<file path="src/rtl/seg_scan_driver.sv">
// seg_scan_driver: time-multiplexed 8-digit 7-segment driver for two
// 4-digit groups with shared active-high anodes. It snapshots the input
// frame once per scan frame, blanks the anodes at the start of each slot,
// and gates blinking digits from a slow phase toggle.
//
// Digit code encoding (5 bits): 5'h00..5'h0F = hex 0..F, 5'h10 = H,
// 5'h1F = blank. Any other value decodes to all segments off.

// seg_decode: one digit code to {dp,g,f,e,d,c,b,a}, active-high.
module seg_decode (
  input  logic [4:0] code,
  output logic [7:0] seg
);
  // Pure lookup; unknown codes fall through to blank.
  always_comb begin
    case (code)
      5'h00:   seg = 8'h3F;
      5'h01:   seg = 8'h06;
      5'h02:   seg = 8'h5B;
      5'h03:   seg = 8'h4F;
      5'h04:   seg = 8'h66;
      5'h05:   seg = 8'h6D;
      5'h06:   seg = 8'h7D;
      5'h07:   seg = 8'h07;
      5'h08:   seg = 8'h7F;
      5'h09:   seg = 8'h6F;
      5'h0A:   seg = 8'h77;
      5'h0B:   seg = 8'h7C;
      5'h0C:   seg = 8'h39;
      5'h0D:   seg = 8'h5E;
      5'h0E:   seg = 8'h79;
      5'h0F:   seg = 8'h71;
      5'h10:   seg = 8'h76;
      5'h1F:   seg = 8'h00;
      default: seg = 8'h00;
    endcase
  end
endmodule

module seg_scan_driver #(
  parameter int SCAN_DIV    = 100_000,
  parameter int DEAD_CYCLES = 1_000,
  parameter int BLINK_DIV   = 25_000_000
) (
  input  logic            clk,
  input  logic            rst,
  input  logic            disp_en,
  input  logic [7:0][4:0] seg_data_in,
  input  logic [7:0]      seg_blink_in,
  output logic [7:0]      an,
  output logic [7:0]      seg_hi,
  output logic [7:0]      seg_lo,
  output logic            frame_tick
);
  localparam int DW = $clog2(SCAN_DIV + 1);
  localparam int BW = $clog2(BLINK_DIV + 1);
  localparam logic [DW-1:0] DIV_LAST  = DW'(SCAN_DIV - 1);
  localparam logic [DW-1:0] DEAD_END  = DW'(DEAD_CYCLES);
  localparam logic [BW-1:0] BLINK_LAST = BW'(BLINK_DIV - 1);
  localparam logic [4:0]    CHAR_BLK  = 5'h1F;

  logic [DW-1:0]      div_cnt;
  logic [1:0]         slot;
  logic [BW-1:0]      blink_cnt;
  logic               blink_phase;
  logic [7:0][4:0]    snap_data;
  logic [7:0]         snap_blink;
  logic [7:0][7:0]    dec;

  logic               div_wrap, frame_wrap, lit;
  logic [2:0]         hi_idx, lo_idx;
  logic [7:0]         an_nxt, hi_nxt, lo_nxt;

  assign div_wrap   = (div_cnt == DIV_LAST);
  assign frame_wrap = div_wrap && (slot == 2'd3);

  // Slot k shows digit 3-k (lo) and 7-k (hi); 3-k on two bits is ~k.
  assign lo_idx = {1'b0, ~slot};
  assign hi_idx = {1'b1, ~slot};
  assign lit    = disp_en && (div_cnt >= DEAD_END);

  // Decode every snapshot digit; the scan mux picks two of them.
  for (genvar g = 0; g < 8; g++) begin : g_dec
    seg_decode u_dec (.code(snap_data[g]), .seg(dec[g]));
  end

  // Next pin values from current counter state; registered below.
  always_comb begin
    an_nxt = 8'h00;
    hi_nxt = 8'h00;
    lo_nxt = 8'h00;
    if (lit) begin
      an_nxt = (8'd1 << hi_idx) | (8'd1 << lo_idx);
      if (!(blink_phase && snap_blink[hi_idx])) hi_nxt = dec[hi_idx];
      if (!(blink_phase && snap_blink[lo_idx])) lo_nxt = dec[lo_idx];
    end
  end

  // Slot divider and slot counter.
  always_ff @(posedge clk or posedge rst) begin
    if (rst) begin
      div_cnt <= '0;
      slot    <= 2'd0;
    end else if (div_wrap) begin
      div_cnt <= '0;
      slot    <= slot + 2'd1;
    end else begin
      div_cnt <= div_cnt + 1'b1;
    end
  end

  // Blink divider; phase flips on each wrap, independent of the scan.
  always_ff @(posedge clk or posedge rst) begin
    if (rst) begin
      blink_cnt   <= '0;
      blink_phase <= 1'b0;
    end else if (blink_cnt == BLINK_LAST) begin
      blink_cnt   <= '0;
      blink_phase <= ~blink_phase;
    end else begin
      blink_cnt <= blink_cnt + 1'b1;
    end
  end

  // Frame snapshot: inputs only sampled when entering slot 0, so a frame
  // never mixes old and new data.
  always_ff @(posedge clk or posedge rst) begin
    if (rst) begin
      snap_data  <= {8{CHAR_BLK}};
      snap_blink <= 8'h00;
      frame_tick <= 1'b0;
    end else begin
      frame_tick <= frame_wrap;
      if (frame_wrap) begin
        snap_data  <= seg_data_in;
        snap_blink <= seg_blink_in;
      end
    end
  end

  // Registered pin drivers.
  always_ff @(posedge clk or posedge rst) begin
    if (rst) begin
      an     <= 8'h00;
      seg_hi <= 8'h00;
      seg_lo <= 8'h00;
    end else begin
      an     <= an_nxt;
      seg_hi <= hi_nxt;
      seg_lo <= lo_nxt;
    end
  end
endmodule

</file>
<file path="config.mk">
export PLATFORM = ihp-sg13g2
export DESIGN_NAME = seg_scan_driver
export DESIGN_NICKNAME = d
export VERILOG_FILES = /design/src/rtl/seg_scan_driver.sv
export SDC_FILE = /design/constraint.sdc
export NUM_CORES = 1
export LEC_CHECK = 0
export BUFFER_PORTS_ARGS = -buffer_cell sg13g2_buf_2
export CORE_UTILIZATION = 65
export DETAILED_ROUTE_END_ITERATION = 8
export GPL_ROUTABILITY_DRIVEN = 0
export PLACE_DENSITY_LB_ADDON = 0.05
export SLEW_MARGIN = 20
export SYNTH_ARGS = -nofsm -noshare
export SYNTH_HDL_FRONTEND = slang
export SYNTH_HIERARCHICAL = 1
export SYNTH_SLANG_ARGS = --single-unit
</file>
<file path="constraint.sdc">
create_clock -name clk -period 3.2 [get_ports clk]
set_input_delay 0 -clock clk [delete_from_list [all_inputs] [get_ports clk]]
set_output_delay 0 -clock clk [all_outputs]
set_load 0.05 [all_outputs]
</file>
==> impl_metrics.toml, run 1 <==
[sta]
fin_skew_ns = 0.00662
period_minus_slack_ns = 2.14
tns_ns = 0
tightest_slew_ns = 0.504
final_hold_viol_count = 0
maxSlewHeadroom_pct = 79.9
post-route-period-util_pct = 66.9
maxSlewViolCount = 0
setup_violations = 0
fmax_mhz = 467
rsz0062_at_grt = "no"
drv_fanout = 1

[run]
maxCapViolCount = 0

[hold_path]
worstHoldPathType = "input port to flop"
hold_depth = 3

[detailed_routing]
wl_per_cell_um = 24.6
first_pass_iters = 4
drt_iter0_drc = 498
dr_total_vias = 6403
routed_wl_um = 25200
remaining_drc_errors = 0
ant_nets = 0
vias_per_cell = 6.25

[synth]
syn_nets = 888
synthFlopType = "dfrbpq_1"
ys_ff_latch = 114
synthDistinctLibCells = 37
synthCells = 837
ys_warn_count = 11
synth_area_um2 = 13700
avgSynthCellArea_um2 = 16.3
ys_seq_area_share_pct = 40.9

[die]
die-width_um = 180
coreArea_um2 = 20200
die_area_um2 = 32400
rows = 37
start_util_pct = 67.6
dieHeight_um = 180
nWellTaps = 0
ios = 76

[setup_path]
crit_family = "simple AND/OR/NAND/NOR gates"
slowest_delay_ns = 0.47
worstPathCellList = "nand4_1 -> nor2_1 -> nand4_1 -> buf_1 -> buf_1 -> buf_1 -> o21ai_1"
end_kind = "flop"
critical_path_required_ns = 3.42
worst_setup_path_start_kind = "flop"
r2r_cells = 7
path_buf_inv = 3
crit_slowest_cell = "nand4_1"
path_class = "flop to flop"
worst_path_most_repeated_cell = "buf_1"
critical_path_depth = 7
crit_fanout = 8
cp.arrival_ns = 2.36

[power_and_ir_drop]
power_density_nw_per_um2 = 251
leakage_nw = 405
ir_drop_uv = 12800

[placement]
place_hpwl_um = 17300
post-place-cells = 912
io_buffers = 75

[cells_and_area]
multi_input_area_um2 = 6360
final_cells = 1025
diodes = 0
regArea_um2 = 5580
area_delta_synth_final_pct = 17.6
fillCellCount = 754
drive_gt1_share_pct = 14.4
nets = 1064

[clock_tree]
cts-htree-levels = 5
clock_path_buffers = 3
clock_latency_ns = 0.37
clock-sinks = 114
cts_tree = "built"
cts.clk_slew.worst_paths_ns = 0.03
cts_buffers = 49
root_buffer = "buf_8"

[grt]
grt_pass1_vias = 6335
grt_max_degree = 17
grt_pass1_wl_um = 40400
grt_use_total_pct = 10.7
antenna_found_initial = 0
grt-ovfl-total = 0

[outcome]
status = "finished, violations left"
failed_checks = "fanout limit"
registers in the layout, indices dropped and copies added (netlist names):
signal       flops
snap_blink       8
slot             2
an               4
frame_tick       1
div_cnt         17
blink_phase      1
blink_cnt       25
snap_data       40
seg_hi           8
seg_lo           8
worst reg2reg max path, stage by stage, from the launching register on:
cell	delay, ns
dfrbpq_1	0.21
nand4_1	0.37
nor2_1	0.19
nand4_1	0.47
buf_1	0.26
buf_1	0.16
buf_1	0.18
o21ai_1	0.16
placed cells by master (no fill, tap or decap), drive strengths merged:
master       instances
nor4                 5
inv                 88
nor3                28
nand2b              33
mux2                 9
a221oi              12
xnor2               28
o21ai               91
tielo                8
or3                  7
a22oi               17
nand2               79
a21oi               17
mux4                25
nand3b               9
and2                 8
buf                202
dlygate4sd3         50
dfrbpq             114
xor2                22
or2                  1
or4                 10
and4                 1
a21o                23
nand4               10
and3                 2
nor2                63
nor2b               44
nand3               19
area by class of cell:
cell class | count | share of cell area [%]
Multi-Input combinational cell | 563 | 39.6
Sequential cell | 114 | 34.8
Clock inverter | 14 | 0.475
Inverter | 74 | 2.51
Tie cell | 8 | 0.362
Timing Repair Buffer | 203 | 12.9
Clock buffer | 49 | 9.37
routing by layer:
metal | GRT usage, % | routed length, um
Metal2 | 28.7 | 14000
Metal5 | 0 | 10
Metal4 | 0.196 | 855
Metal3 | 15.4 | 10300
metrics by stage:
stage | power, mW | setup WS (ns) | area (um^2) | hold slack [ns] | util [%]
after global placement | 1.91 | 1.25 | 13700 | 0.142 | 67.6
after floorplan | 1.89 | 1.04 | 13700 | 0.0811 | -
after global routing | 4.14 | 0.833 | 16100 | 0.114 | 79.4
after CTS | 4.04 | 1.14 | 16100 | 0.115 | 79.4
after detailed placement | 1.91 | 1.16 | 13700 | 0.142 | 67.6
final | 4.03 | 1.06 | 16100 | 0.134 | 79.4
worst paths after layout:
kind,startpoint,to,slack [ns]
worst max-delay path,div_cnt[3],snap_data[20],1.06
worst min-delay path,seg_data_in[26],snap_data[26],0.13
worst max register to register,div_cnt[3],snap_data[20],1.06
worst min register to register,snap_data[39],snap_data[39],0.28
max in group asynchronous,rst,snap_data[29],1.89
min in group asynchronous,rst,snap_blink[0],0.28
cell usage after synthesis (all sizes together), types with 5 or more instances:
cell type,n,area (um^2)
or3,7,102
dfrbpq,114,5580
nand3b,9,114
mux4,25,953
nand4,10,109
a22oi,17,184
mux2,9,163
and2,8,72.6
o21ai,91,826
or4,10,145
nand3,19,172
buf,78,1250
a21oi,17,154
tielo,8,58.1
xnor2,28,406
nor3,28,283
nor2b,44,428
nand2,79,577
a221oi,12,174
nor2,63,464
a21o,23,292
xor2,22,319
nand2b,33,299
nor4,5,76.2
inv,74,403
cells by family after synthesis:
logic type,Yosys count,synth area share [%]
AO/OA/AOI/OAI,160,11.9
XOR/XNOR,50,5.31
buffers and inverters,152,12.1
flip-flops,114,40.9
multiplexers,34,8.17
other,8,0.425
AND/OR/NAND/NOR,319,21.2
what timing repair did:
| action | CTS | global route |
|---|---|---|
| hold buffers | 50 | 0 |
| setup buffers | 0 | 0 |
| hold endpoints to repair | 54 | 0 |
| resized for setup | 0 | 0 |
report_power, final:
part	internal (mW)	switching, mW
Combinational	0.0557	0.0346
Clock	1.49	0.597
Sequential	1.85	0.00179
Total	3.40	0.634
Note: power is estimated with default switching activity, not from simulation.
==> run 2, diff against run 1 <==
--- a/config.mk
+++ b/config.mk
@@ -5,8 +5,9 @@
 export SDC_FILE = /design/constraint.sdc
 export NUM_CORES = 1
 export LEC_CHECK = 0
+export ABC_AREA = 1
 export BUFFER_PORTS_ARGS = -buffer_cell sg13g2_buf_2
-export CORE_UTILIZATION = 65
+export CORE_UTILIZATION = 60
 export DETAILED_ROUTE_END_ITERATION = 8
 export GPL_ROUTABILITY_DRIVEN = 0
 export PLACE_DENSITY_LB_ADDON = 0.05
==> constraint.sdc (replaced) <==
create_clock -name clk -period 2.1 [get_ports clk]
set_input_delay 0 -clock clk [delete_from_list [all_inputs] [get_ports clk]]
set_output_delay 0 -clock clk [all_outputs]
set_load 0.05 [all_outputs]
==> run 2 against run 1 <==
The run still ends with fanout limit unresolved; sequential cell count did not move; hold slack worse by 0.0015 ns; worst setup slack lost 0.86 ns; maximum frequency rose by 13%; register-to-register slack worse by 0.86 ns; non-clock buffer count fell by 17; total power up 52%; global-route usage shrank 0.17 points; cell area shrank 3.4%; combinational power rose by 44%.
==> impl_metrics.toml, run 2 <==
[hold_path]
min_from = "seg_data_in[33]"
worstHoldPathType = "input port to flop"
hold_depth = 3
min_to = "snap_data[33]"

[sta]
period_minus_slack_ns = 1.90
tns_ns = 0
holdWs_ns = 0.132
maxSlewHeadroom_pct = 83.7
final_hold_viol_count = 0
maxSlewViolCount = 0
post-route-period-util_pct = 90.6
fmax_mhz = 526
drv_fanout = 1
setup_violations = 0
tightest_slew_ns = 0.408
fin_skew_ns = 0.00823
worst_slack_ns = 0.198
rsz0062_at_grt = "no"

[grt]
grt_max_degree = 17
grt_use_total_pct = 10.5
antenna_found_initial = 0
grt_pass1_wl_um = 40200
grt_pass1_vias = 6504
grt-ovfl-total = 0

[power_and_ir_drop]
clockPowerShare_pct = 51.8
switching_share_pct = 15.4
p_sw_mw = 0.941
cellInternalPower_mw = 5.17
p_seq_share_pct = 46.1
p_comb_share_pct = 2.1
power_mw = 6.11
ir_drop_uv = 15100
leakage_nw = 420
power_density_nw_per_um2 = 394

[setup_path]
worst_setup_path_start_kind = "flop"
path_buf_inv = 2
crit_fanout = 4
reg2reg_from = "blink_cnt[0]"
critical_path_required_ns = 2.32
cp.arrival_ns = 2.12
r2r_end = "blink_cnt[18]"
rrSetupSlack_ns = 0.20
crit_slowest_cell = "nand4_1"
worstPathCellList = "nand2_2 -> nor3_2 -> nand4_1 -> buf_2 -> nor3_2 -> nand4_1 -> nor3_2 -> buf_1 -> nand2_1 -> nor2b_2 -> a21oi_1 -> nor3_1"
crit_family = "simple AND/OR/NAND/NOR gates"
r2r_cells = 12
critPathLaunch = "blink_cnt[0]"
slowest_delay_ns = 0.23
worst_path_most_repeated_cell = "nor3_2"
path_class = "flop to flop"
end_kind = "flop"

[placement]
dp_worst_setup_slack_ns = 0.167
post_dp_cell_area_um2 = 13100
place_hpwl_um = 18000
post-place-cells = 1000
io_buffers = 75

[clock_tree]
cts.clk_slew.worst_paths_ns = 0.02
clock-sinks = 114
clock_path_buffers = 3
cts-htree-levels = 5
cts_tree = "built"
clock_latency_ns = 0.36
cts_buffers = 49
root_buffer = "buf_8"

[cells_and_area]
area_delta_synth_final_pct = 23.4
drive_gt1_share_pct = 15.6
nets = 1154
regArea_um2 = 5580
fillCellCount = 861
regMostFlops = "snap_data"
layout_common_cells = "nand2_1 (172), inv_1 (117), dfrbpq_1 (114), a21oi_1 (94), nor2_1 (81)"
final_common_cell = "nand2_1"
fin_util_pct = 76.8
largest_reg_flops = 40
multi_input_area_um2 = 5530
fin_area_um2 = 15500
diodes = 0
largestRegisters = "snap_data x40, blink_cnt x25, div_cnt x17"
final_cells = 1115

[detailed_routing]
wl_per_cell_um = 22.1
first_pass_iters = 5
dr_total_vias = 6728
ant_nets = 0
routed_wl_um = 24700
wl_metal3_um = 10200
vias_per_cell = 6.03
remaining_drc_errors = 0
drt_iter0_drc = 632
wl_metal2_um = 13200
dr_wl_metal4_um = 1240
highest-signal-layer = "Metal5"

[synth]
synthTopCellsByArea = "dfrbpq_1 (44%), nand2_1 (10%), a21oi_1 (6.8%)"
synth_top_area_share_pct = 44.4
avgSynthCellArea_um2 = 13.9
ys_seq_area_share_pct = 44.4
synthDistinctLibCells = 28
synth_most_common_cell = "nand2_1"
ys_warn_count = 11
syn_nets = 955
yosys.area.top_type = "dfrbpq_1"
synth_common_cells = "nand2_1 (173), dfrbpq_1 (114), inv_1 (104)"
synthCells = 904
ys_ff_latch = 114
synth_area_um2 = 12600
synthFlopType = "dfrbpq_1"

[run]
maxCapViolCount = 0

[die]
die_area_um2 = 32300
start_util_pct = 62.2
die-width_um = 180
ios = 76
nWellTaps = 0
coreArea_um2 = 20200
rows = 37
dieHeight_um = 180

[outcome]
status = "finished, violations left"
failed_checks = "fanout limit"
run 2: cell count changes after synthesis, sizes merged, moves of 16 or more:
cell / change
inv: +53
a22oi: +34
mux4: -25
o21ai: -44
nand2: +96
nor2b: -24
xor2: -16
a21oi: +77
nor2: +33
buf: -40
a21o: -23
nand3: +26
nand2b: -32
run 2: power groups by stage:
stage	combinational [mW]	clock [mW]	sequential, mW
finish	0.130	3.16	2.82
global route	0.139	3.30	2.81
CTS	0.128	3.18	2.82
detailed placement	0.0709	0	2.84
global placement	0.0690	0	2.84
floorplan	0.0246	0	2.84
run 2: cells by family after synthesis:
group           after synthesis  share of synthesized area, %
compound gates              192                          14.6
xor+xnor                     22                          2.54
buf+inv                     165                          11.2
flops                       114                          44.4
mux                           8                          1.15
other cells                   8                         0.462
simple gates                395                          25.6
run 2: worst max-delay path by stage:
stage / cells after the start / endpoint
detailed placement: 11 / blink_cnt[24]
global route: 18 / div_cnt[16]
CTS: 11 / blink_cnt[24]
finish: 12 / blink_cnt[18]
global placement: 11 / blink_cnt[24]
floorplan: 11 / blink_cnt[24]
run 2: timing repair:
| item | CTS | global route |
|---|---|---|
| setup endpoints to repair | 0 | 5 |
| hold buffers | 50 | 0 |
| resized for setup | 0 | 3 |
| hold endpoints to repair | 57 | 0 |
| setup buffers | 0 | 2 |
run 2: cell type report:
type                    instances  area share [%]
multi-input cells             617            35.7
repair buffers                186            12.5
clock inverters                14           0.491
flip-flops and latches        114            36.0
clock buffers                  49            9.70
inverters                     127            5.23
tie cells                       8           0.374
run 2: per-layer routing:
layer,GRT usage [%],vias up
Metal5,0,-
Metal4,0,2
Metal3,15.4,266
Metal2,28.1,3012
Metal1,-,3448
run 2: worst min-delay path, delay by kind of cell:
kind | cells | cell delay, ns
compound gates | 1 | 0.04
buf+inv | 2 | 0.41
==> run 3, diff against run 2 <==
--- a/config.mk
+++ b/config.mk
@@ -10,6 +10,7 @@
 export CORE_UTILIZATION = 60
 export DETAILED_ROUTE_END_ITERATION = 8
 export GPL_ROUTABILITY_DRIVEN = 0
+export MAX_ROUTING_LAYER = Metal4
 export PLACE_DENSITY_LB_ADDON = 0.05
 export SLEW_MARGIN = 20
 export SYNTH_ARGS = -nofsm -noshare
==> run 3 against run 2 <==
The flow still finishes with violations (fanout limit); die area did not move; maximum frequency rose by 0.34%; sequential cell count is the same.
==> impl_metrics.toml, run 3 (synthesis results as in run 2) <==
[setup_path]
path_class = "flop to flop"
end_kind = "flop"
rrSetupSlack_ns = 0.20
critical_path_required_ns = 2.32
worst_setup_path_start_kind = "flop"
crit_fanout = 4
crit_slowest_cell = "nand4_1"
cp.arrival_ns = 2.12
worst_path_most_repeated_cell = "nor3_2"
slowest_delay_ns = 0.22
worstPathCellList = "nand2_2 -> nor3_2 -> nand4_1 -> buf_2 -> nor3_2 -> nand4_1 -> nor3_2 -> buf_1 -> nand2_1 -> nor2b_2 -> a21oi_1 -> nor3_1"

[die]
die_area_um2 = 32300
start_util_pct = 62.2
die-width_um = 180
nWellTaps = 0
ios = 76
rows = 37
coreArea_um2 = 20200
dieHeight_um = 180

[detailed_routing]
routed_wl_um = 24700
first_pass_iters = 5
ant_nets = 0
dr_total_vias = 6704
vias_per_cell = 6.01
remaining_drc_errors = 0
wl_per_cell_um = 22.2
drt_iter0_drc = 603

[sta]
fmax_mhz = 528
final_hold_viol_count = 0
drv_fanout = 1
tightest_slew_ns = 0.394
maxSlewHeadroom_pct = 84.3
setup_violations = 0
fin_skew_ns = 0.00818
post-route-period-util_pct = 90.2
maxSlewViolCount = 0
rsz0062_at_grt = "no"
tns_ns = 0
period_minus_slack_ns = 1.90

[clock_tree]
clock_latency_ns = 0.36
cts_buffers = 49
cts_tree = "built"
cts.clk_slew.worst_paths_ns = 0.02
clock-sinks = 114
clock_path_buffers = 3
root_buffer = "buf_8"
cts-htree-levels = 5

[grt]
grt_pass1_wl_um = 40300
grt-ovfl-total = 0
grt_use_total_pct = 14.6
grt_pass1_vias = 6559
grt_max_degree = 17
antenna_found_initial = 0

[cells_and_area]
largestRegisters = "snap_data x40, blink_cnt x25, div_cnt x17"
final_common_cell = "nand2_1"
largest_reg_flops = 40
layout_common_cells = "nand2_1 (172), inv_1 (117), dfrbpq_1 (114), a21oi_1 (94), nor2_1 (81)"
drive_gt1_share_pct = 15.6
regMostFlops = "snap_data"
final_cells = 1115
fillCellCount = 861
diodes = 0
nets = 1154
area_delta_synth_final_pct = 23.4

[placement]
io_buffers = 75
place_hpwl_um = 18000
post-place-cells = 1000

[hold_path]
worstHoldPathType = "input port to flop"

[power_and_ir_drop]
leakage_nw = 420
power_density_nw_per_um2 = 394
ir_drop_uv = 15200

[outcome]
status = "finished, violations left"
failed_checks = "fanout limit"

[run]
maxCapViolCount = 0
run 3: cell counts in the layout (fill, tap and decap cells not counted):
Identical to the previous run, type by type.
run 3: per-layer routing:
layer	wire length, um	GRT usage, %
Metal5	0	-
Metal4	1270	0.0280
Metal3	10300	15.4
Metal2	13200	28.1
run 3: timing repair:
| item | 4_1_cts | 5_1_grt |
|---|---|---|
| resized for setup | 0 | 3 |
| hold buffers | 50 | 0 |
| hold endpoints to repair | 57 | 0 |
| setup endpoints to repair | 0 | 5 |
| setup buffers | 0 | 2 |
run 3: where the power goes:
part | internal, mW | switching [mW]
clock | 2.27 | 0.889
combinational | 0.0791 | 0.0504
sequential | 2.82 | 0
run 3: cell type report:
| cell class | count | area, um^2 | share of cell area [%] |
|---|---|---|---|
| Timing Repair Buffer | 186 | 1940 | 12.5 |
| Clock inverter | 14 | 76.2 | 0.491 |
| Inverter | 127 | 811 | 5.23 |
| Multi-Input combinational cell | 617 | 5530 | 35.7 |
| Clock buffer | 49 | 1500 | 9.70 |
| Sequential cell | 114 | 5580 | 36.0 |
| Tie cell | 8 | 58.1 | 0.374 |
run 3: final timing paths:
check | startpoint | end | cells after the start
min in group asynchronous | rst | blink_cnt[0] | 4
worst max-delay path | blink_cnt[0] | blink_cnt[18] | 12
worst min register to register | div_cnt[0] | div_cnt[0] | 1
max in group asynchronous | rst | snap_data[15] | 6
worst max register to register | blink_cnt[0] | blink_cnt[18] | 12
worst min-delay path | seg_data_in[33] | snap_data[33] | 3
run 3: through the flow:
step	utilization, %	instance area [um^2]	hold slack (ns)	setup slack, ns	power, mW
2_1_floorplan	-	12600	0.0721	0.350	2.86
3_3_place_gp	64.8	13100	0.132	0.275	2.90
3_5_place_dp	64.8	13100	0.133	0.167	2.91
4_1_cts	76.6	15500	0.114	0.163	6.12
5_1_grt	76.8	15500	0.105	0.0147	6.25
6_report	76.8	15500	0.132	0.205	6.11
run 3: critical path: cells and delay by family, from the launching register on:
family / cells / cell delay [ns]
compound gates: 1 / 0.10
simple gates: 9 / 1.18
flops: 1 / 0.21
buf+inv: 2 / 0.27
